<file path="config.mk">
export PLATFORM = ihp-sg13g2
export DESIGN_NAME = cprs_acc
export DESIGN_NICKNAME = d
export VERILOG_FILES = /design/src/rtl/cprs_acc.sv
export SDC_FILE = /design/constraint.sdc
export NUM_CORES = 1
export LEC_CHECK = 0
export BUFFER_PORTS_ARGS = -buffer_cell sg13g2_buf_4
export CORE_AREA = 35 35 192 195
export CTS_CLUSTER_DIAMETER = 200
export DETAILED_ROUTE_END_ITERATION = 12
export DIE_AREA = 0 0 227 230
export PLACE_DENSITY_LB_ADDON = 0.25
export SLEW_MARGIN = 20
export SYNTH_ARGS = -nofsm -noshare
export SYNTH_HDL_FRONTEND = slang
export SYNTH_SLANG_ARGS = --single-unit
</file>
<file path="constraint.sdc">
create_clock -name clk -period 4.1 [get_ports clk]
set_input_delay 0.205 -clock clk [delete_from_list [all_inputs] [get_ports clk]]
set_output_delay 0.205 -clock clk [all_outputs]
set_load 0.03 [all_outputs]
</file>
<file path="src/rtl/cprs_acc.sv">
// Compressor-tree consumer: resolves each redundant sum/carry beat to binary,
// accumulates a frame with saturation, and hands out one total per frame.
module cprs_acc #(
  parameter int W     = 8,
  parameter int ACC_W = 16,
  parameter int LEN_W = 8
) (
  input  logic             clk,
  input  logic             rst,
  input  logic             in_valid,
  output logic             in_ready,
  input  logic [W-1:0]     in_sum,
  input  logic [W-1:0]     in_carry,
  input  logic             in_last,
  output logic             out_valid,
  input  logic             out_ready,
  output logic [ACC_W-1:0] out_acc,
  output logic             out_ovf,
  output logic [LEN_W-1:0] out_beats
);

  // Handshakes: a transfer happens on a rising edge where valid && ready.
  // A valid producer holds its payload stable until that transfer; ready is
  // never derived from the same side's valid.

  logic             s1_val;
  logic             s1_last;
  logic [ACC_W-1:0] s1_sum;

  logic [ACC_W-1:0] acc;
  logic             ovf;
  logic [LEN_W-1:0] cnt;

  logic             adv;
  logic             take;
  logic [W:0]       resolved;
  logic [ACC_W:0]   new_wide;
  logic [ACC_W-1:0] new_sat;
  logic             new_ovf;
  logic [LEN_W-1:0] cnt_next;

  always_comb begin
    // Only a last beat needs the result register, so only it can stall.
    adv      = s1_val && !(s1_last && out_valid && !out_ready);
    in_ready = !rst && (!s1_val || adv);
    take     = in_valid && in_ready;
    resolved = {1'b0, in_sum} + {1'b0, in_carry};
    new_wide = {1'b0, acc} + {1'b0, s1_sum};
    new_ovf  = new_wide[ACC_W];
    new_sat  = new_ovf ? '1 : new_wide[ACC_W-1:0];
    cnt_next = (cnt == '1) ? cnt : cnt + 1'b1;
  end

  always_ff @(posedge clk) begin
    if (rst) begin
      s1_val  <= 1'b0;
      s1_last <= 1'b0;
      s1_sum  <= '0;
    end else if (take) begin
      s1_val  <= 1'b1;
      s1_last <= in_last;
      s1_sum  <= ACC_W'(resolved);
    end else if (adv) begin
      s1_val  <= 1'b0;
    end
  end

  always_ff @(posedge clk) begin
    if (rst) begin
      acc <= '0;
      ovf <= 1'b0;
      cnt <= '0;
    end else if (adv) begin
      if (s1_last) begin
        acc <= '0;
        ovf <= 1'b0;
        cnt <= '0;
      end else begin
        acc <= new_sat;
        ovf <= ovf | new_ovf;
        cnt <= cnt_next;
      end
    end
  end

  // A new result may land in the same cycle the old one is taken: no bubble.
  always_ff @(posedge clk) begin
    if (rst) begin
      out_valid <= 1'b0;
      out_acc   <= '0;
      out_ovf   <= 1'b0;
      out_beats <= '0;
    end else begin
      if (out_valid && out_ready) out_valid <= 1'b0;
      if (adv && s1_last) begin
        out_valid <= 1'b1;
        out_acc   <= new_sat;
        out_ovf   <= ovf | new_ovf;
        out_beats <= cnt_next;
      end
    end
  end

endmodule

</file>
<file path="ihp-sg13g2_excerpts/config.mk">
# From ihp-sg13g2/config.mk (excerpt)
# A value set with ?= is a default, which the design's own settings replace.
export DONT_USE_CELLS += \
sg13g2_lgcp_1 \
sg13g2_sighold \
sg13g2_slgcp_1 \
sg13g2_dfrbp_2
export IO_PLACER_V ?= Metal2
export IO_PLACER_H ?= Metal3
export CORE_MARGIN ?= 17.5
export PLACE_DENSITY ?= 0.65
export MIN_ROUTING_LAYER    ?= Metal2
export MAX_ROUTING_LAYER    ?= Metal5
</file>
<file path="ihp-sg13g2_excerpts/tech.lef">
# From ihp-sg13g2/lef/sg13g2_tech.lef (excerpt)
LAYER Metal1
  TYPE ROUTING ;
  DIRECTION HORIZONTAL ;
  PITCH 0.42 ;
  WIDTH 0.16 ;
END Metal1
LAYER Metal2
  TYPE ROUTING ;
  DIRECTION VERTICAL ;
  PITCH 0.48 ;
  WIDTH 0.20 ;
END Metal2
LAYER Metal3
  TYPE ROUTING ;
  DIRECTION HORIZONTAL ;
  PITCH 0.42 ;
  WIDTH 0.20 ;
END Metal3
LAYER Metal4
  TYPE ROUTING ;
  DIRECTION VERTICAL ;
  PITCH 0.48 ;
  WIDTH 0.20 ;
END Metal4
LAYER Metal5
  TYPE ROUTING ;
  DIRECTION HORIZONTAL ;
  PITCH 0.42 ;
  WIDTH 0.20 ;
END Metal5
# From ihp-sg13g2/lef/sg13g2_stdcell.lef (excerpt)
SITE CoreSite
  CLASS CORE ;
  SIZE 0.48 BY 3.78 ;
END CoreSite
</file>
<file path="ihp-sg13g2_excerpts/setRC.tcl">
# From ihp-sg13g2/setRC.tcl (excerpt)
# kohm/um and pF/um, for estimates until the routed wires are extracted.
set_layer_rc -layer Metal2 -resistance 2.53519E-03 -capacitance 1.69121E-04
set_layer_rc -layer Metal3 -resistance 1.54329E-03 -capacitance 1.82832E-04
set_layer_rc -layer Metal4 -resistance 6.31424E-04 -capacitance 1.66454E-04
set_layer_rc -layer Metal5 -resistance 6.84051E-04 -capacitance 8.57431E-05
set_wire_rc -signal -resistance 2.07259E-03 -capacitance 1.73072E-04
set_wire_rc -clock -resistance 2.48603E-03 -capacitance 1.44812E-04
</file>
<file path="ihp-sg13g2_excerpts/cells.lib">
/* An excerpt, not the whole library; the values are those that the flow read. It holds, for a
   selection of cell families, the type with the most instances after synthesis of the first run.
   Some cells of the worst setup path after layout of the first run are included. Some of that
   path's arcs have their delay table, with only the index points near the path's slews and loads.
   Of an arc's conditions, only those that set its delay on the path are kept. The other tables are
   samples, cut to their first index points. Everything else is left out. */
/* ihp-sg13g2/lib/sg13g2_stdcell_typ_1p20V_25C.lib */
library (sg13g2_stdcell_typ_1p20V_25C) {
  delay_model : table_lookup;
  capacitive_load_unit (1,pf);
  leakage_power_unit : "1pW";
  time_unit : "1ns";
  voltage_unit : "1V";
  input_threshold_pct_fall : 50;
  input_threshold_pct_rise : 50;
  nom_temperature : 25;
  nom_voltage : 1.2;
  output_threshold_pct_fall : 50;
  output_threshold_pct_rise : 50;
  slew_lower_threshold_pct_fall : 20;
  slew_lower_threshold_pct_rise : 20;
  slew_upper_threshold_pct_fall : 80;
  slew_upper_threshold_pct_rise : 80;
  operating_conditions (sg13g2_stdcell_typ_1p20V_25C) {
    process : 1;
    temperature : 25;
    voltage : 1.2;
  }
  lu_table_template (TIMING_DELAY_7x7ds1) {
    variable_1 : input_net_transition;
    variable_2 : total_output_net_capacitance;
  }
  power_lut_template (passive_POWER_7x1ds1) {
    variable_1 : input_transition_time;
  }
  cell (sg13g2_a21oi_1) {
    area : 9.072;
    cell_leakage_power : 114.477;
    pin (Y) {
      direction : "output";
      function : "!((A1*A2)+B1)";
      max_capacitance : 0.3;
    }
    pin (A1) {
      direction : "input";
      capacitance : 0.00301392;
      rise_capacitance : 0.00298592;
      fall_capacitance : 0.00304192;
    }
    pin (A2) {
      direction : "input";
      capacitance : 0.00304949;
      rise_capacitance : 0.00309582;
      fall_capacitance : 0.00300316;
    }
    pin (B1) {
      direction : "input";
      capacitance : 0.00287829;
      rise_capacitance : 0.0029488;
      fall_capacitance : 0.00280779;
    }
  }
  cell (sg13g2_a221oi_1) {
    area : 14.5152;
    pin (Y) {
      direction : "output";
      function : "!((A1*A2)+(B1*B2)+C1)";
      max_capacitance : 0.3;
      timing () {
        related_pin : "B1";
        timing_sense : negative_unate;
        timing_type : combinational;
        when : "(A1 * !A2 * B2 * !C1)";
        cell_fall (TIMING_DELAY_7x7ds1) {
          index_1 ("0.0966, 0.174, 0.3294");
          index_2 ("0.001, 0.0234, 0.039");
          values ( \
            "0.0772352, 0.182867, 0.247744", \
            "0.0973099, 0.22022, 0.288454", \
            "0.125271, 0.279726, 0.35872" \
          );
        }
      }
    }
    pin (A1) {
      direction : "input";
      capacitance : 0.00296655;
      rise_capacitance : 0.00294125;
      fall_capacitance : 0.00299185;
    }
    pin (A2) {
      direction : "input";
      capacitance : 0.00300247;
      rise_capacitance : 0.00305076;
      fall_capacitance : 0.00295419;
    }
    pin (B1) {
      direction : "input";
      capacitance : 0.00292453;
      rise_capacitance : 0.00291621;
      fall_capacitance : 0.00293285;
    }
    pin (B2) {
      direction : "input";
      capacitance : 0.00302059;
      rise_capacitance : 0.00308525;
      fall_capacitance : 0.00295594;
    }
    pin (C1) {
      direction : "input";
      capacitance : 0.0028559;
      rise_capacitance : 0.00293337;
      fall_capacitance : 0.00277843;
    }
  }
  cell (sg13g2_a22oi_1) {
    area : 10.8486;
    pin (Y) {
      direction : "output";
      function : "!((A1*A2)+(B1*B2))";
      max_capacitance : 0.3;
      timing () {
        related_pin : "A2";
        timing_sense : negative_unate;
        timing_type : combinational;
        when : "(A1 * B1)";
        cell_fall (TIMING_DELAY_7x7ds1) {
          index_1 ("0.0186, 0.0966, 0.174");
          index_2 ("0.001, 0.0234");
          values ( \
            "0.0483823, 0.143352", \
            "0.0785711, 0.180684", \
            "0.0991092, 0.213344" \
          );
        }
      }
    }
    pin (A1) {
      direction : "input";
      capacitance : 0.00310361;
      rise_capacitance : 0.00308057;
      fall_capacitance : 0.00312665;
    }
    pin (A2) {
      direction : "input";
      capacitance : 0.00309569;
      rise_capacitance : 0.00314706;
      fall_capacitance : 0.00304433;
    }
    pin (B1) {
      direction : "input";
      capacitance : 0.00303787;
      rise_capacitance : 0.00317505;
      fall_capacitance : 0.0029007;
    }
    pin (B2) {
      direction : "input";
      capacitance : 0.00301539;
      rise_capacitance : 0.00307879;
      fall_capacitance : 0.002952;
    }
  }
  cell (sg13g2_and4_1) {
    area : 14.5152;
    pin (X) {
      direction : "output";
      function : "(A*B*C*D)";
      max_capacitance : 0.3;
      timing () {
        related_pin : "A";
        timing_sense : positive_unate;
        timing_type : combinational;
        cell_rise (TIMING_DELAY_7x7ds1) {
          index_1 ("0.174, 0.3294");
          index_2 ("0.001, 0.0234");
          values ( \
            "0.168425, 0.252895", \
            "0.205512, 0.291996" \
          );
        }
      }
    }
    pin (A) {
      direction : "input";
      capacitance : 0.00236977;
      rise_capacitance : 0.0023564;
      fall_capacitance : 0.00238314;
    }
    pin (B) {
      direction : "input";
      capacitance : 0.00249579;
      rise_capacitance : 0.00253026;
      fall_capacitance : 0.00246131;
    }
    pin (C) {
      direction : "input";
      capacitance : 0.00249119;
      rise_capacitance : 0.00253497;
      fall_capacitance : 0.00244741;
    }
    pin (D) {
      direction : "input";
      capacitance : 0.00249915;
      rise_capacitance : 0.00255237;
      fall_capacitance : 0.00244592;
    }
  }
  cell (sg13g2_buf_1) {
    area : 7.2576;
    cell_leakage_power : 110.317;
    pin (X) {
      direction : "output";
      function : "A";
      max_capacitance : 0.3;
      timing () {
        related_pin : "A";
        timing_sense : positive_unate;
        timing_type : combinational;
        cell_rise (TIMING_DELAY_7x7ds1) {
          index_1 ("0.0966, 0.174");
          index_2 ("0.0234, 0.039, 0.0648");
          values ( \
            "0.149228, 0.192875, 0.26469", \
            "0.170779, 0.214343, 0.286279" \
          );
        }
      }
    }
    pin (A) {
      direction : "input";
      capacitance : 0.00226339;
      rise_capacitance : 0.00229273;
      fall_capacitance : 0.00223405;
    }
  }
  cell (sg13g2_dfrbpq_1) {
    area : 48.9888;
    cell_leakage_power : 510.516;
    pin (Q) {
      direction : "output";
      function : "IQ";
      max_capacitance : 0.3;
      timing () {
        related_pin : "CLK";
        timing_sense : non_unate;
        timing_type : rising_edge;
        cell_rise (TIMING_DELAY_7x7ds1) {
          index_1 ("0.0186, 0.0966, 0.174");
          index_2 ("0.0234, 0.039, 0.0648");
          values ( \
            "0.221556, 0.264872, 0.336742", \
            "0.259702, 0.303134, 0.374646", \
            "0.28525, 0.328671, 0.400172" \
          );
        }
      }
    }
    pin (CLK) {
      direction : "input";
      capacitance : 0.00276968;
      rise_capacitance : 0.00296935;
      fall_capacitance : 0.00253673;
      internal_power () {
        rise_power (passive_POWER_7x1ds1) {
          index_1 ("0.0186, 0.0966, 0.174");
          values ( \
            "0.0110468, 0.0106605, 0.0106869" \
          );
        }
      }
    }
    pin (D) {
      direction : "input";
      capacitance : 0.00141962;
      rise_capacitance : 0.00140953;
      fall_capacitance : 0.00142972;
    }
    pin (RESET_B) {
      direction : "input";
      capacitance : 0.00508666;
      rise_capacitance : 0.00509659;
      fall_capacitance : 0.00507838;
    }
    ff (IQ,IQN) {
      clear : "RESET_B'";
      clocked_on : "CLK";
      next_state : "D";
    }
  }
  cell (sg13g2_nor2_1) {
    area : 7.2576;
    cell_leakage_power : 82.9235;
    pin (Y) {
      direction : "output";
      function : "!(A+B)";
      max_capacitance : 0.3;
    }
    pin (A) {
      direction : "input";
      capacitance : 0.00304068;
      rise_capacitance : 0.00301218;
      fall_capacitance : 0.00306918;
    }
    pin (B) {
      direction : "input";
      capacitance : 0.00291906;
      rise_capacitance : 0.00299277;
      fall_capacitance : 0.00284534;
    }
  }
  cell (sg13g2_o21ai_1) {
    area : 9.072;
    cell_leakage_power : 126.64;
    pin (Y) {
      direction : "output";
      function : "!((A1+A2)*B1)";
      max_capacitance : 0.3;
      timing () {
        related_pin : "A1";
        timing_sense : negative_unate;
        timing_type : combinational;
        cell_rise (TIMING_DELAY_7x7ds1) {
          index_1 ("0.0186, 0.0966");
          index_2 ("0.001, 0.0234, 0.039");
          values ( \
            "0.0668415, 0.223627, 0.330984", \
            "0.0953483, 0.256032, 0.363672" \
          );
        }
      }
    }
    pin (A1) {
      direction : "input";
      capacitance : 0.00337155;
      rise_capacitance : 0.00346418;
      fall_capacitance : 0.00327892;
    }
    pin (A2) {
      direction : "input";
      capacitance : 0.0033406;
      rise_capacitance : 0.00352754;
      fall_capacitance : 0.00315366;
    }
    pin (B1) {
      direction : "input";
      capacitance : 0.00320963;
      rise_capacitance : 0.00329962;
      fall_capacitance : 0.00311964;
    }
  }
}
</file>
== Word level (Yosys, flattened, before mapping) ==
Cells that the tools add are included.

* Add/subtract/negate cells: 3
* $mul: 0
* Divide/modulo/power cells: 0
* Magnitude comparators: 0
* Equal/unequal tests: 1
* Shift operators: 0
* Muxes and demuxes: 9
* Bitwise logic cells: 1
* Reductions and logical operators: 14

{| class="wikitable"
|+ Operator list
! kind !! number
|-
| 16-bit two-way mux || 2
|-
| 16-bit by 9-bit adder with 17-bit output || 1
|-
| 8-bit two-way mux || 2
|-
| 8-bit by 8-bit adder with 9-bit output || 1
|-
| 8-bit by 1-bit adder with 8-bit output (second input constant) || 1
|-
| 8-bit == test (second input constant) || 1
|-
| 1-bit logical AND || 7
|-
| 1-bit two-way mux || 5
|-
| 1-bit zero test || 4
|-
| 2-bit nonzero test || 2
|-
| 1-bit logical OR || 1
|-
| 1-bit bitwise OR || 1
|}

* Flip-flop bits (word level): 62
* Bits in latches: 0
* RAM bits: 0
* ROM bits: 0
* Bits of input ports: 21
* Output and inout bits: 27
* Word-level logic and storage cells: 38
* Memories kept: 0

== Depth between registers and ports, before layout ==
Gate-level depths: netlist of the first run.

* Word-level depth: 8
* Mapped depth: 10
* Gate-level depth less buffers: 7

== Least setup slack after synthesis of the first run ==
Ideal clock, no wire load.

* Kind: flip-flop to flip-flop
* From: reg s1_sum[0]
* To: reg acc[7]
* Arrival time: 1308 ps
* Required time: 3973 ps
* Path slack: 2664 ps
* Cell stages (with the launch flop): 11
* Buffers on the path: 3
* Clock period less this slack: 1436 ps
* Path through: dfrbpq_1 buf_8 a22oi_1 o21ai_1 a221oi_1 o21ai_1 buf_2 and4_1 buf_2 nor4_1 nor4_2

* Word-level cells in the longest chain between the ends: 3

{| class="wikitable"
|+ Ends and longest elaborated chain
! element !! line !! RTL
|-
| from (decl) || 28 || <nowiki>logic [ACC_W-1:0] s1_sum;</nowiki>
|-
| from (signal assigned) || 62 || <nowiki>s1_sum <= ACC_W'(resolved);</nowiki>
|-
| 16-bit by 9-bit adder with 17-bit output || 48 || <nowiki>new_wide = {1'b0, acc} + {1'b0, s1_sum};</nowiki>
|-
| 16-bit two-way mux || 50 || <nowiki>new_sat = new_ovf ? '1 : new_wide[ACC_W-1:0];</nowiki>
|-
| 16-bit two-way mux || 74 || <nowiki>if (s1_last) begin</nowiki>
|-
| to (signal assigned) || 79 || <nowiki>acc <= new_sat;</nowiki>
|-
| to (decl) || 30 || <nowiki>logic [ACC_W-1:0] acc;</nowiki>
|}

Every way passes these cells.
A chain may end at the register's enable or synchronous reset.

== Worst setup path in the final report of the first run ==
* From: reg s1_sum[0]
* To: reg out_acc[1]

* Word-level cells in the longest chain between the ends: 2

{| class="wikitable"
|+ Ends and longest elaborated chain
! element !! line !! RTL
|-
| 16-bit by 9-bit adder with 17-bit output || 48 ||
|-
| 16-bit two-way mux || 50 ||
|-
| to (signal assigned) || 97 || <nowiki>out_acc <= new_sat;</nowiki>
|-
| to (decl) || 17 || <nowiki>output logic [ACC_W-1:0] out_acc,</nowiki>
|}

Every way passes these cells.

== The excerpt's cells in the synthesized netlist of the first run ==
{| class="wikitable"
|+ Instances and area
! library cell !! number !! area (um^2)
|-
| dfrbpq_1 || 62 || 3037.3
|-
| o21ai_1 || 60 || 544.3
|-
| nor2_1 || 53 || 384.7
|-
| a21oi_1 || 39 || 353.8
|-
| buf_1 || 36 || 261.3
|-
| a22oi_1 || 17 || 184.4
|-
| a221oi_1 || 6 || 87.1
|-
| and4_1 || 3 || 43.5
|-
| types not in the excerpt (23) || 204 || 2133.7
|-
| all cells || 480 || 7030.2
|}

== Cell delays on the worst setup path of the routed design of the first run ==
With extracted wires. A load is pins plus wire; the timer also models wire resistance, so a delay can differ from the table's value at that load.

* Kind: flip-flop to flip-flop
* Launch clock arrival: 0.2995 ns

{| class="wikitable"
|+ Arcs
! library cell !! timing arc !! transitions !! input wire delay (ns) !! input slew (ns) !! fanout !! load capacitance (pF) !! arc delay (ns) !! output arrival (ns)
|-
| dfrbpq_1 || CLK -> Q || rise -> rise || 0.0000 || 0.0272 || 6 || 0.0240 || 0.2273 || 0.5268
|-
| a22oi_1 || A2 -> Y || rise -> fall || 0.0002 || 0.1034 || 2 || 0.0080 || 0.1128 || 0.6398
|-
| o21ai_1 || A1 -> Y || fall -> rise || 0.0001 || 0.0803 || 3 || 0.0137 || 0.1798 || 0.8197
|-
| a221oi_1 || B1 -> Y || rise -> fall || 0.0001 || 0.1658 || 4 || 0.0169 || 0.1809 || 1.0007
|-
| o21ai_1 || A2 -> Y || fall -> rise || 0.0002 || 0.1485 || 6 || 0.0229 || 0.2710 || 1.2719
|-
| and4_1 || A -> X || rise -> rise || 0.0003 || 0.2579 || 5 || 0.0216 || 0.2671 || 1.5393
|-
| buf_1 || A -> X || rise -> rise || 0.0002 || 0.1139 || 7 || 0.0357 || 0.1880 || 1.7275
|-
| buf_1 || A -> X || rise -> rise || 0.0008 || 0.1512 || 5 || 0.0238 || 0.1652 || 1.8935
|-
| buf_1 || A -> X || rise -> rise || 0.0003 || 0.1036 || 6 || 0.0263 || 0.1592 || 2.0530
|-
| o21ai_1 || A1 -> Y || rise -> fall || 0.0004 || 0.1137 || 1 || 0.0065 || 0.1028 || 2.1562
|-
| o21ai_1 || B1 -> Y || fall -> rise || 0.0001 || 0.0642 || 1 || 0.0018 || 0.0432 || 2.1994
|}

* Arrival time: 2.1994 ns
* Required time: 4.2671 ns
* Path slack: 2.0677 ns

==> impl_metrics.csv, run 1 <==
group,metric,value,unit
outcome,status,"finished with violations",
outcome,violations,"fanout limit",
clock_tree,clk_latency,300,ps
route,num_vias,3423,
yosys,yosysSeqAreaShare,43.2,%
global_route,grt.total_usage,3.70,%
clock_tree,tritoncts,"built",
cells_and_area,area_growth,24.9,%
power_and_ir_drop,pwr-share-clk,45.3,%
global_route,grt.overflow.total,0,
yosys,yosys.area.top_type,"dfrbpq_1",
floorplan,ios,48,
yosys,ys_ff_latch,62,
route,wl_metal3,6880,microns
power_and_ir_drop,irDropWorstVdd,2.77,mV
timing,fin_crit_sh,49.6,%
yosys,syn-cell-area,7030,sq um
setup_path,startpoint,"s1_sum[0]",
yosys,synth.most_common_cell,"dfrbpq_1",
cells_and_area,nets,613,
power_and_ir_drop,p_leak,1010,nW
floorplan,nWellTaps,0,
setup_path,crit_path_start_kind,"register",
power_and_ir_drop,swShare,17.5,%
setup_path,critPathBufInv,3,
route,drtIter0Drc,123,
yosys,syn_inst,480,
clock_tree,post-cts-setup-buffers,0,
cells_and_area,multi_input_area,3550,sq um
clock_tree,clk_pin_slew,30,ps
power_and_ir_drop,p_int,1.48,mW
timing,setup_tns,0,ps
placed_design,gp_congestion,0.494,
timing,fin_worst_skew,9.17,ps
power_and_ir_drop,total_power,1.79,mW
timing,max_clock_freq,492,MHz
setup_path,critical_path_class,"register to register",
floorplan,die_width,227,microns
setup_path,path_cells,"a22oi_1 -> o21ai_1 -> a221oi_1 -> o21ai_1 -> and4_1 -> buf_1 -> buf_1 -> buf_1 -> o21ai_1 -> o21ai_1",
worst_hold_path,min_from,"rst",
route,routed_via_density,5.78,
yosys,synth.avg_cell_area,14.6,sq um
cells_and_area,drive_gt1_share,11.5,%
timing,maxSlewViolCount,0,
setup_path,slowest_delay,270,ps
yosys,synth_area_leaders,"dfrbpq_1, o21ai_1, nor2_1",
timing,drv_fanout,1,
timing,maxSlewHeadroom,82.8,%
timing,rsz0062_at_grt,"false",
worst_hold_path,holdCritPathClass,"input pin to register",
placed_design,portBuffers,47,
clock_tree,cts.path.max_buffers,2,
timing,hold_viol,0,
global_route,antenna_found_initial,0,
route,routed_wl,14100,microns
clock_tree,cts_hold_buf,0,
power_and_ir_drop,power_density,204,nW/um^2
yosys,yosys_most_used_dff,"dfrbpq_1",
setup_path,critPathRequiredTime,4270,ps
route,route.detailed.drc,0,
global_route,grt_pass1_vias,3619,
setup_path,crit_fanout,7,
cells_and_area,regArea,3040,sq um
clock_tree,root_buffer,"buf_8",
setup_path,crit_top_cell,"o21ai_1",
power_and_ir_drop,power.switching,0.313,mW
cells_and_area,fill_cells,1595,
clock_tree,cts_sinks,62,
clock_tree,cts_buffers,17,
cells_and_area,diodes,0,
floorplan,start_util,28.9,%
route,first_pass_iters,4,
setup_path,arrival,2200,ps
yosys,synth_top_area_share,43.2,%
route,dr_wl_metal4,150,microns
timing,worst_pin_slew,432,ps
placed_design,dpl.hpwl,11100,microns
yosys,yosysWarnings,1,
power_and_ir_drop,pwr-share-seq,47.8,%
setup_path,cp_top_family,"compound AO/OA/AOI/OAI gates",
job,drv_cap,0,
timing,final-setup-viol-count,0,
global_route,grt_max_degree,17,
clock_tree,post_cts_resized,0,
global_route,grt_pass1_wl,22300,microns
clock_tree,htree_levels,4,
route,wire_per_inst,23.8,microns
timing,fin_crit,2030,ps
setup_path,critical_path.endpoint_type,"register",
route,drtAntennaViolNets,0,
floorplan,die_area,52200,sq um
setup_path,worstReg2RegStart,"s1_sum[0]",
floorplan,die_h,230,microns
setup_path,slowest_stage,"o21ai_1",
route,wl_metal2,7050,microns
yosys,synth_common_cells,"dfrbpq_1, o21ai_1, nor2_1",
power_and_ir_drop,p_comb_share,6.9,%
floorplan,rows,41,
yosys,synth_cell_types,31,
floorplan,design.core.area,24300,sq um
## final timing paths
kind             endpoint  slack, ps  depth (start not counted)
max reg2reg    out_acc[1]       2070                         10
min                s1_val         40                          2
min reg2reg  out_beats[7]        290                          2
max            out_acc[1]       2070                         10
## power by group through the flow
stage	Combinational [mW]	Sequential, mW	Clock (mW)
3_5_place_dp	0.123	0.863	0
5_1_grt	0.139	0.858	0.851
3_3_place_gp	0.121	0.862	0
2_1_floorplan	0.0905	0.857	0
6_report	0.124	0.856	0.811
4_1_cts	0.124	0.856	0.825
## flip-flops by register name, indices dropped and copies added, names as in the netlist, 8 cells and up
| name | count |
|---|---|
| out_beats | 8 |
| out_acc | 16 |
| cnt | 8 |
| s1_sum | 9 |
| acc | 16 |
## cells in the final DEF, fill, tap and decap left out, drive strengths merged
cell | Yosys | layout
nand4 | 7 | 7
a22oi | 17 | 17
xor2 | 9 | 9
or3 | 2 | 2
or2 | 11 | 11
inv | 20 | 22
tiehi | 1 | 62
and3 | 3 | 3
dfrbpq | 62 | 62
a221oi | 6 | 6
and4 | 3 | 3
nand2 | 33 | 33
or4 | 4 | 4
a21o | 20 | 20
nor4 | 4 | 4
mux2 | 8 | 8
buf | 42 | 91
and2 | 14 | 14
xnor2 | 19 | 19
nor2 | 53 | 53
o21ai | 60 | 60
a21oi | 39 | 39
nor2b | 6 | 6
nand3b | 8 | 8
nand2b | 6 | 6
nor3 | 10 | 10
nand3 | 13 | 13
## area by class of cell
class | count | area share [%]
Clock buffer | 17 | 8.53
Tie cell | 62 | 5.12
Timing Repair Buffer | 74 | 10.0
Sequential cell | 62 | 34.6
Multi-Input combinational cell | 355 | 40.4
Clock inverter | 2 | 0.124
Inverter | 20 | 1.24
## logic make-up after synthesis
family | after synthesis | share of synthesized area [%]
muxes | 8 | 2.14
AOI/OAI and AO/OA | 142 | 20.3
and+or+nand+nor | 177 | 22.3
buffers and inverters | 62 | 6.25
other | 1 | 0.103
DFF | 62 | 43.2
xor gates and xnor gates | 28 | 5.78
## layer usage
layer   vias up  part of all wire (%)  global-route usage [%]
Metal1     1864                     -                       -
Metal2     1522                    50                    8.33
Metal3       37                    49                    6.64
Metal4        0                   1.1                       0
Metal5        -                     0                       0
## through the flow
stage | instance area, sq um | utilization [%] | hold WS, ps | setup WS, ps | std cells
after detailed placement | 8020 | 33.0 | 282 | 2090 | 573
after CTS | 8780 | 36.1 | 28.5 | 2060 | 592
after floorplan | 7470 | - | 263 | 2660 | 541
final | 8780 | 36.1 | 39.6 | 2070 | 592
after global placement | 8020 | 33.0 | 283 | 2160 | 573
after global routing | 8780 | 36.1 | 7.44 | 1880 | 592
No activity file was read; power rests on OpenSTA's default activity.
==> inputs of run 2 (changes only) <==
- clock period: 4.1 -> 2 ns (I/O delays scaled with it)
==> impl_metrics.csv, run 2 (same netlist as run 1, synthesis figures left out) <==
group,metric,value,unit
outcome,status,"finished with violations",
outcome,violations,"fanout limit",
floorplan,die_width,227,microns
route,wl_metal2,7120,microns
worst_hold_path,holdCritPathClass,"input pin to register",
setup_path,arrival,1870,ps
placed_design,post_dp_cell_area,8070,sq um
power_and_ir_drop,swShare,17.4,%
placed_design,dpl.hpwl,11100,microns
power_and_ir_drop,p_leak,1010,nW
floorplan,die_area,52200,sq um
route,first_pass_iters,4,
setup_path,crit_fanout,7,
timing,worst_pin_slew,408,ps
setup_path,slowest_delay,290,ps
setup_path,ff2ff_setup_slack,290,ps
timing,worst_slack,292,ps
power_and_ir_drop,irDropWorstVdd,7.17,mV
timing,final-setup-viol-count,0,
placed_design,portBuffers,47,
timing,fin_worst_skew,5.17,ps
setup_path,critPathRequiredTime,2160,ps
setup_path,crit_top_cell,"o21ai_1",
route,dr_wl_metal4,297,microns
timing,drv_fanout,1,
global_route,antenna_found_initial,0,
floorplan,design.core.area,24300,sq um
placed_design,gp_congestion,0.496,
global_route,grt.total_usage,3.78,%
route,routed_wl,14200,microns
cells_and_area,diodes,0,
global_route,grt_max_degree,17,
route,top_layer_used,"Metal4",
setup_path,critical_path_class,"register to register",
global_route,grt_pass1_wl,22600,microns
clock_tree,clk_latency,300,ps
worst_hold_path,holdPathStages,4,
clock_tree,tritoncts,"built",
setup_path,critical_path.endpoint_type,"register",
setup_path,rr_endpoint,"out_acc[3]",
cells_and_area,largestRegisters,"acc: 16 flops, out_acc: 16 flops, s1_sum: 9 flops",
cells_and_area,drive_gt1_share,12.0,%
route,wire_per_inst,23.7,microns
cells_and_area,design_area,8890,sq um
clock_tree,cts_buffers,17,
clock_tree,cts.path.max_buffers,2,
route,route.detailed.drc,0,
global_route,grt_pass1_vias,3660,
power_and_ir_drop,pwr-share-clk,45.2,%
floorplan,start_util,28.9,%
floorplan,rows,41,
power_and_ir_drop,pwr-share-seq,47.7,%
timing,hold_viol,0,
cells_and_area,regArea,3040,sq um
power_and_ir_drop,power_density,413,nW/um^2
timing,rsz0062_at_grt,"false",
worst_hold_path,whs_endpoint,"out_valid",
timing,fin_crit,1710,ps
power_and_ir_drop,power.switching,0.641,mW
floorplan,ios,48,
setup_path,path_cells,"a22oi_1 -> o21ai_1 -> a221oi_1 -> o21ai_1 -> buf_2 -> and4_1 -> buf_1 -> o21ai_1 -> o21ai_1",
floorplan,die_h,230,microns
timing,max_clock_freq,586,MHz
route,wl_metal3,6800,microns
clock_tree,clk_pin_slew,30,ps
route,routed_via_density,5.87,
job,drv_cap,0,
cells_and_area,nets,622,
timing,setup_tns,0,ps
power_and_ir_drop,p_int,3.03,mW
global_route,grt.overflow.total,0,
power_and_ir_drop,p_comb_share,7.1,%
setup_path,worstRegToRegCells,9,
placed_design,pre_cts_ws,207,ps
clock_tree,root_buffer,"buf_8",
route,num_vias,3527,
timing,fin_crit_sh,85.4,%
route,drtAntennaViolNets,0,
timing,maxSlewViolCount,0,
setup_path,worstReg2RegStart,"s1_sum[0]",
cells_and_area,multi_input_area,3550,sq um
timing,maxSlewHeadroom,83.7,%
cells_and_area,fill_cells,1592,
setup_path,slowest_stage,"and4_1",
setup_path,crit_path_start_kind,"register",
floorplan,nWellTaps,0,
route,drtIter0Drc,165,
clock_tree,htree_levels,4,
cells_and_area,mostFrequentLayoutCells,"dfrbpq_1, tiehi, o21ai_1, nor2_1, buf_4",
worst_hold_path,min_from,"out_ready",
clock_tree,cts_sinks,62,
cells_and_area,area_growth,26.4,%
clock_tree,post_cts_resized,0,
## run 2: cell types whose count changed in the layout (fill, tap and decap cells not counted)
| cell | previous run | this run |
|---|---|---|
| dlygate4sd3_1 | 0 | 2 |
| buf_1 | 27 | 30 |
| buf_8 | 1 | 2 |
| buf_2 | 0 | 3 |
## run 2: cell type report
| cell class | count | share of cell area, % |
|---|---|---|
| clock buffer | 17 | 8.43 |
| clock inverter | 2 | 0.122 |
| inverter | 20 | 1.22 |
| multi-input combinational | 355 | 39.9 |
| sequential | 62 | 34.2 |
| tie | 62 | 5.06 |
| timing repair buffer | 83 | 11.1 |
## run 2: stage by stage
step	hold WS (ps)	utilization (%)	power [mW]	instances
after floorplan	203	-	1.94	541
after global placement	279	33.2	2.02	577
after detailed placement	277	33.2	2.02	577
after CTS	54.4	36.4	3.70	598
after global routing	58.3	36.5	3.80	601
final	63.5	36.5	3.67	601
## run 2: worst max-delay path by stage
| stage | startpoint | cells past startpoint | to |
|---|---|---|---|
| after floorplan | s1_sum[0] | 10 | acc[7] |
| after global placement | s1_sum[0] | 8 | ovf |
| after detailed placement | s1_sum[0] | 8 | out_acc[2] |
| after CTS | s1_sum[0] | 8 | out_acc[2] |
| after global routing | s1_sum[0] | 9 | out_acc[3] |
| final | s1_sum[0] | 9 | out_acc[3] |
## run 2: repair_timing
action                                  in CTS  in global routing
endpoints found under the hold margin        2                  0
endpoints found under the setup margin       0                  7
hold buffers                                 2                  0
setup buffers                                0                  3
## run 2: worst max-delay path, delay by kind of cell (launching register included)
kind,cells,cell delay (ps)
compound gates,6,740
buf+inv,2,320
simple gates,1,290
flops,1,230
## run 2: power by group through the flow
stage | Clock [mW] | Combinational (mW) | Sequential, mW
floorplan | 0 | 0.186 | 1.76
global placement | 0 | 0.251 | 1.77
detailed placement | 0 | 0.255 | 1.77
CTS | 1.69 | 0.258 | 1.75
global route | 1.75 | 0.290 | 1.76
finish | 1.66 | 0.260 | 1.75
## run 2: layer usage
metal / vias to the layer above / global-route usage (%)
Metal3: 59 / 6.60
Metal5: - / 0
Metal1: 1879 / -
Metal4: 0 / 0
Metal2: 1589 / 8.71
==> inputs of run 3 (changes only) <==
- CTS_BUF_LIST: unset -> sg13g2_buf_2
- RECOVER_POWER: unset -> 25
==> impl_metrics.csv, run 3 (same netlist as run 1, synthesis figures left out) <==
group,metric,value,unit
power_and_ir_drop,power_density,299,nW/um^2
floorplan,start_util,28.9,%
global_route,grt.overflow.total,0,
route,route.detailed.drc,0,
setup_path,ff2ff_setup_slack,260,ps
route,drtAntennaViolNets,0,
setup_path,arrival,1940,ps
setup_path,worstReg2RegStart,"s1_sum[0]",
cells_and_area,area_growth,17.0,%
timing,setup_tns,0,ps
clock_tree,cts_sinks,62,
cells_and_area,nets,627,
timing,rsz0062_at_grt,"false",
cells_and_area,largestRegisters,"acc: 16 flops, out_acc: 16 flops, s1_sum: 9 flops",
timing,fin_crit,1740,ps
setup_path,startpoint,"s1_sum[0]",
setup_path,crit_top_cell,"o21ai_1",
placed_design,post_dp_cell_area,8070,sq um
floorplan,die_h,230,microns
timing,maxSlewViolCount,0,
floorplan,rows,41,
setup_path,rr_endpoint,"out_acc[1]",
setup_path,critPathBufInv,2,
job,drv_cap,0,
timing,max_clock_freq,576,MHz
cells_and_area,drive_gt1_share,8.58,%
floorplan,nWellTaps,0,
timing,worst_pin_slew,403,ps
power_and_ir_drop,p_int,1.99,mW
clock_tree,cts.path.max_buffers,2,
power_and_ir_drop,total_power,2.46,mW
clock_tree,clk_latency,340,ps
global_route,grt.total_usage,3.74,%
clock_tree,root_buffer,"buf_2",
worst_hold_path,holdCritPathClass,"input pin to register",
placed_design,dpl.hpwl,11100,microns
cells_and_area,design_area,8230,sq um
setup_path,slowest_delay,280,ps
route,wire_per_inst,23.4,microns
power_and_ir_drop,p_leak,1030,nW
setup_path,critical_path_class,"register to register",
clock_tree,htree_levels,4,
clock_tree,cts_buffers,17,
floorplan,ios,48,
global_route,grt_max_degree,17,
route,routed_wl,14200,microns
power_and_ir_drop,irDropWorstVdd,2.46,mV
timing,final-setup-viol-count,0,
timing,hold_ws,46.5,ps
power_and_ir_drop,pwr-share-seq,70.7,%
setup_path,crit_fanout,7,
placed_design,portBuffers,47,
timing,maxSlewHeadroom,83.9,%
setup_path,crit_end,"out_acc[1]",
timing,drv_fanout,1,
clock_tree,clk_pin_slew,60,ps
cells_and_area,diodes,0,
setup_path,slowest_stage,"and4_1",
global_route,antenna_found_initial,0,
clock_tree,tritoncts,"built",
global_route,grt_pass1_wl,22500,microns
setup_path,path_cells,"a22oi_1 -> o21ai_1 -> a221oi_1 -> o21ai_1 -> buf_2 -> and4_1 -> buf_1 -> o21ai_1 -> o21ai_1",
setup_path,path_depth,9,
timing,hold_viol,0,
outcome,violations,"fanout limit",
power_and_ir_drop,pwr-share-clk,18.6,%
floorplan,die_width,227,microns
setup_path,critPathRequiredTime,2200,ps
clock_tree,post_cts_resized,0,
cells_and_area,mostFrequentLayoutCells,"dfrbpq_1, tiehi, o21ai_1, nor2_1, buf_1",
route,num_vias,3514,
floorplan,die_area,52200,sq um
power_and_ir_drop,swShare,19.0,%
route,routed_via_density,5.80,
global_route,grt_pass1_vias,3680,
setup_path,crit_path_start_kind,"register",
timing,fin_crit_sh,86.9,%
route,drtIter0Drc,166,
route,first_pass_iters,4,
power_and_ir_drop,p_comb_share,10.7,%
setup_path,critical_path.endpoint_type,"register",
outcome,status,"finished with violations",
setup_path,worstRegToRegCells,9,
placed_design,gp_congestion,0.496,
setup_path,cp_top_family,"compound AO/OA/AOI/OAI gates",
power_and_ir_drop,power.switching,0.468,mW
floorplan,design.core.area,24300,sq um
timing,fin_worst_skew,13.4,ps
## run 3: cell types whose count changed in the layout (fill, tap and decap cells not counted)
cell | before | now
dlygate4sd3_1 | 2 | 7
buf_16 | 16 | 0
buf_2 | 3 | 20
buf_1 | 30 | 50
buf_8 | 2 | 1
buf_4 | 47 | 27
## run 3: power by group through the flow
| stage | clock, mW | sequential (mW) | combinational [mW] |
|---|---|---|---|
| after floorplan | 0 | 1.76 | 0.186 |
| after global routing | 0.530 | 1.74 | 0.295 |
| after CTS | 0.481 | 1.74 | 0.258 |
| after global placement | 0 | 1.77 | 0.251 |
| after detailed placement | 0 | 1.77 | 0.255 |
| final | 0.458 | 1.74 | 0.263 |
## run 3: worst min-delay path, stage by stage
cell and delay, ps:
buf_4 70, xor2_1 60, xnor2_1 80, o21ai_1 50
## run 3: routing by layer
| metal | global-route usage [%] | vias up | wire [microns] |
|---|---|---|---|
| Metal2 | 8.47 | 1572 | 7040 |
| Metal5 | 0 | - | 12 |
| Metal4 | 0.0501 | 2 | 339 |
| Metal3 | 6.64 | 56 | 6800 |
| Metal1 | - | 1884 | - |
## run 3: how the worst min path moves through the flow
stage | start | endpoint | cells after the start
3_5_place_dp | ovf | ovf | 2
4_1_cts | out_ready | out_valid | 4
5_1_grt | in_carry[3] | s1_sum[3] | 4
2_1_floorplan | in_valid | s1_val | 2
6_report | in_carry[5] | s1_sum[5] | 4
3_3_place_gp | out_acc[10] | out_acc[10] | 2
## run 3: area by class of cell
type / count / area [sq um]
clock buffer: 17 / 154
fill: 1643 / 16100
sequential: 62 / 3040
inverter: 20 / 109
tie: 62 / 450
clock inverter: 2 / 10.9
multi-input combinational: 355 / 3550
timing repair buffer: 88 / 920
## run 3: through the flow
stage                     util [%]  std cells  setup slack (ps)
final                         33.8        606               263
after global routing          33.8        606              90.0
after CTS                     34.0        598               156
after detailed placement      33.2        577               207
after global placement        33.2        577               284
after floorplan                  -        541               564
## run 3: what timing repair did
| item | in CTS | in global routing |
|---|---|---|
| hold buffers | 2 | 5 |
| setup buffers | 0 | 3 |
| endpoints found under the hold margin | 2 | 5 |
| setup endpoints to repair | 0 | 8 |
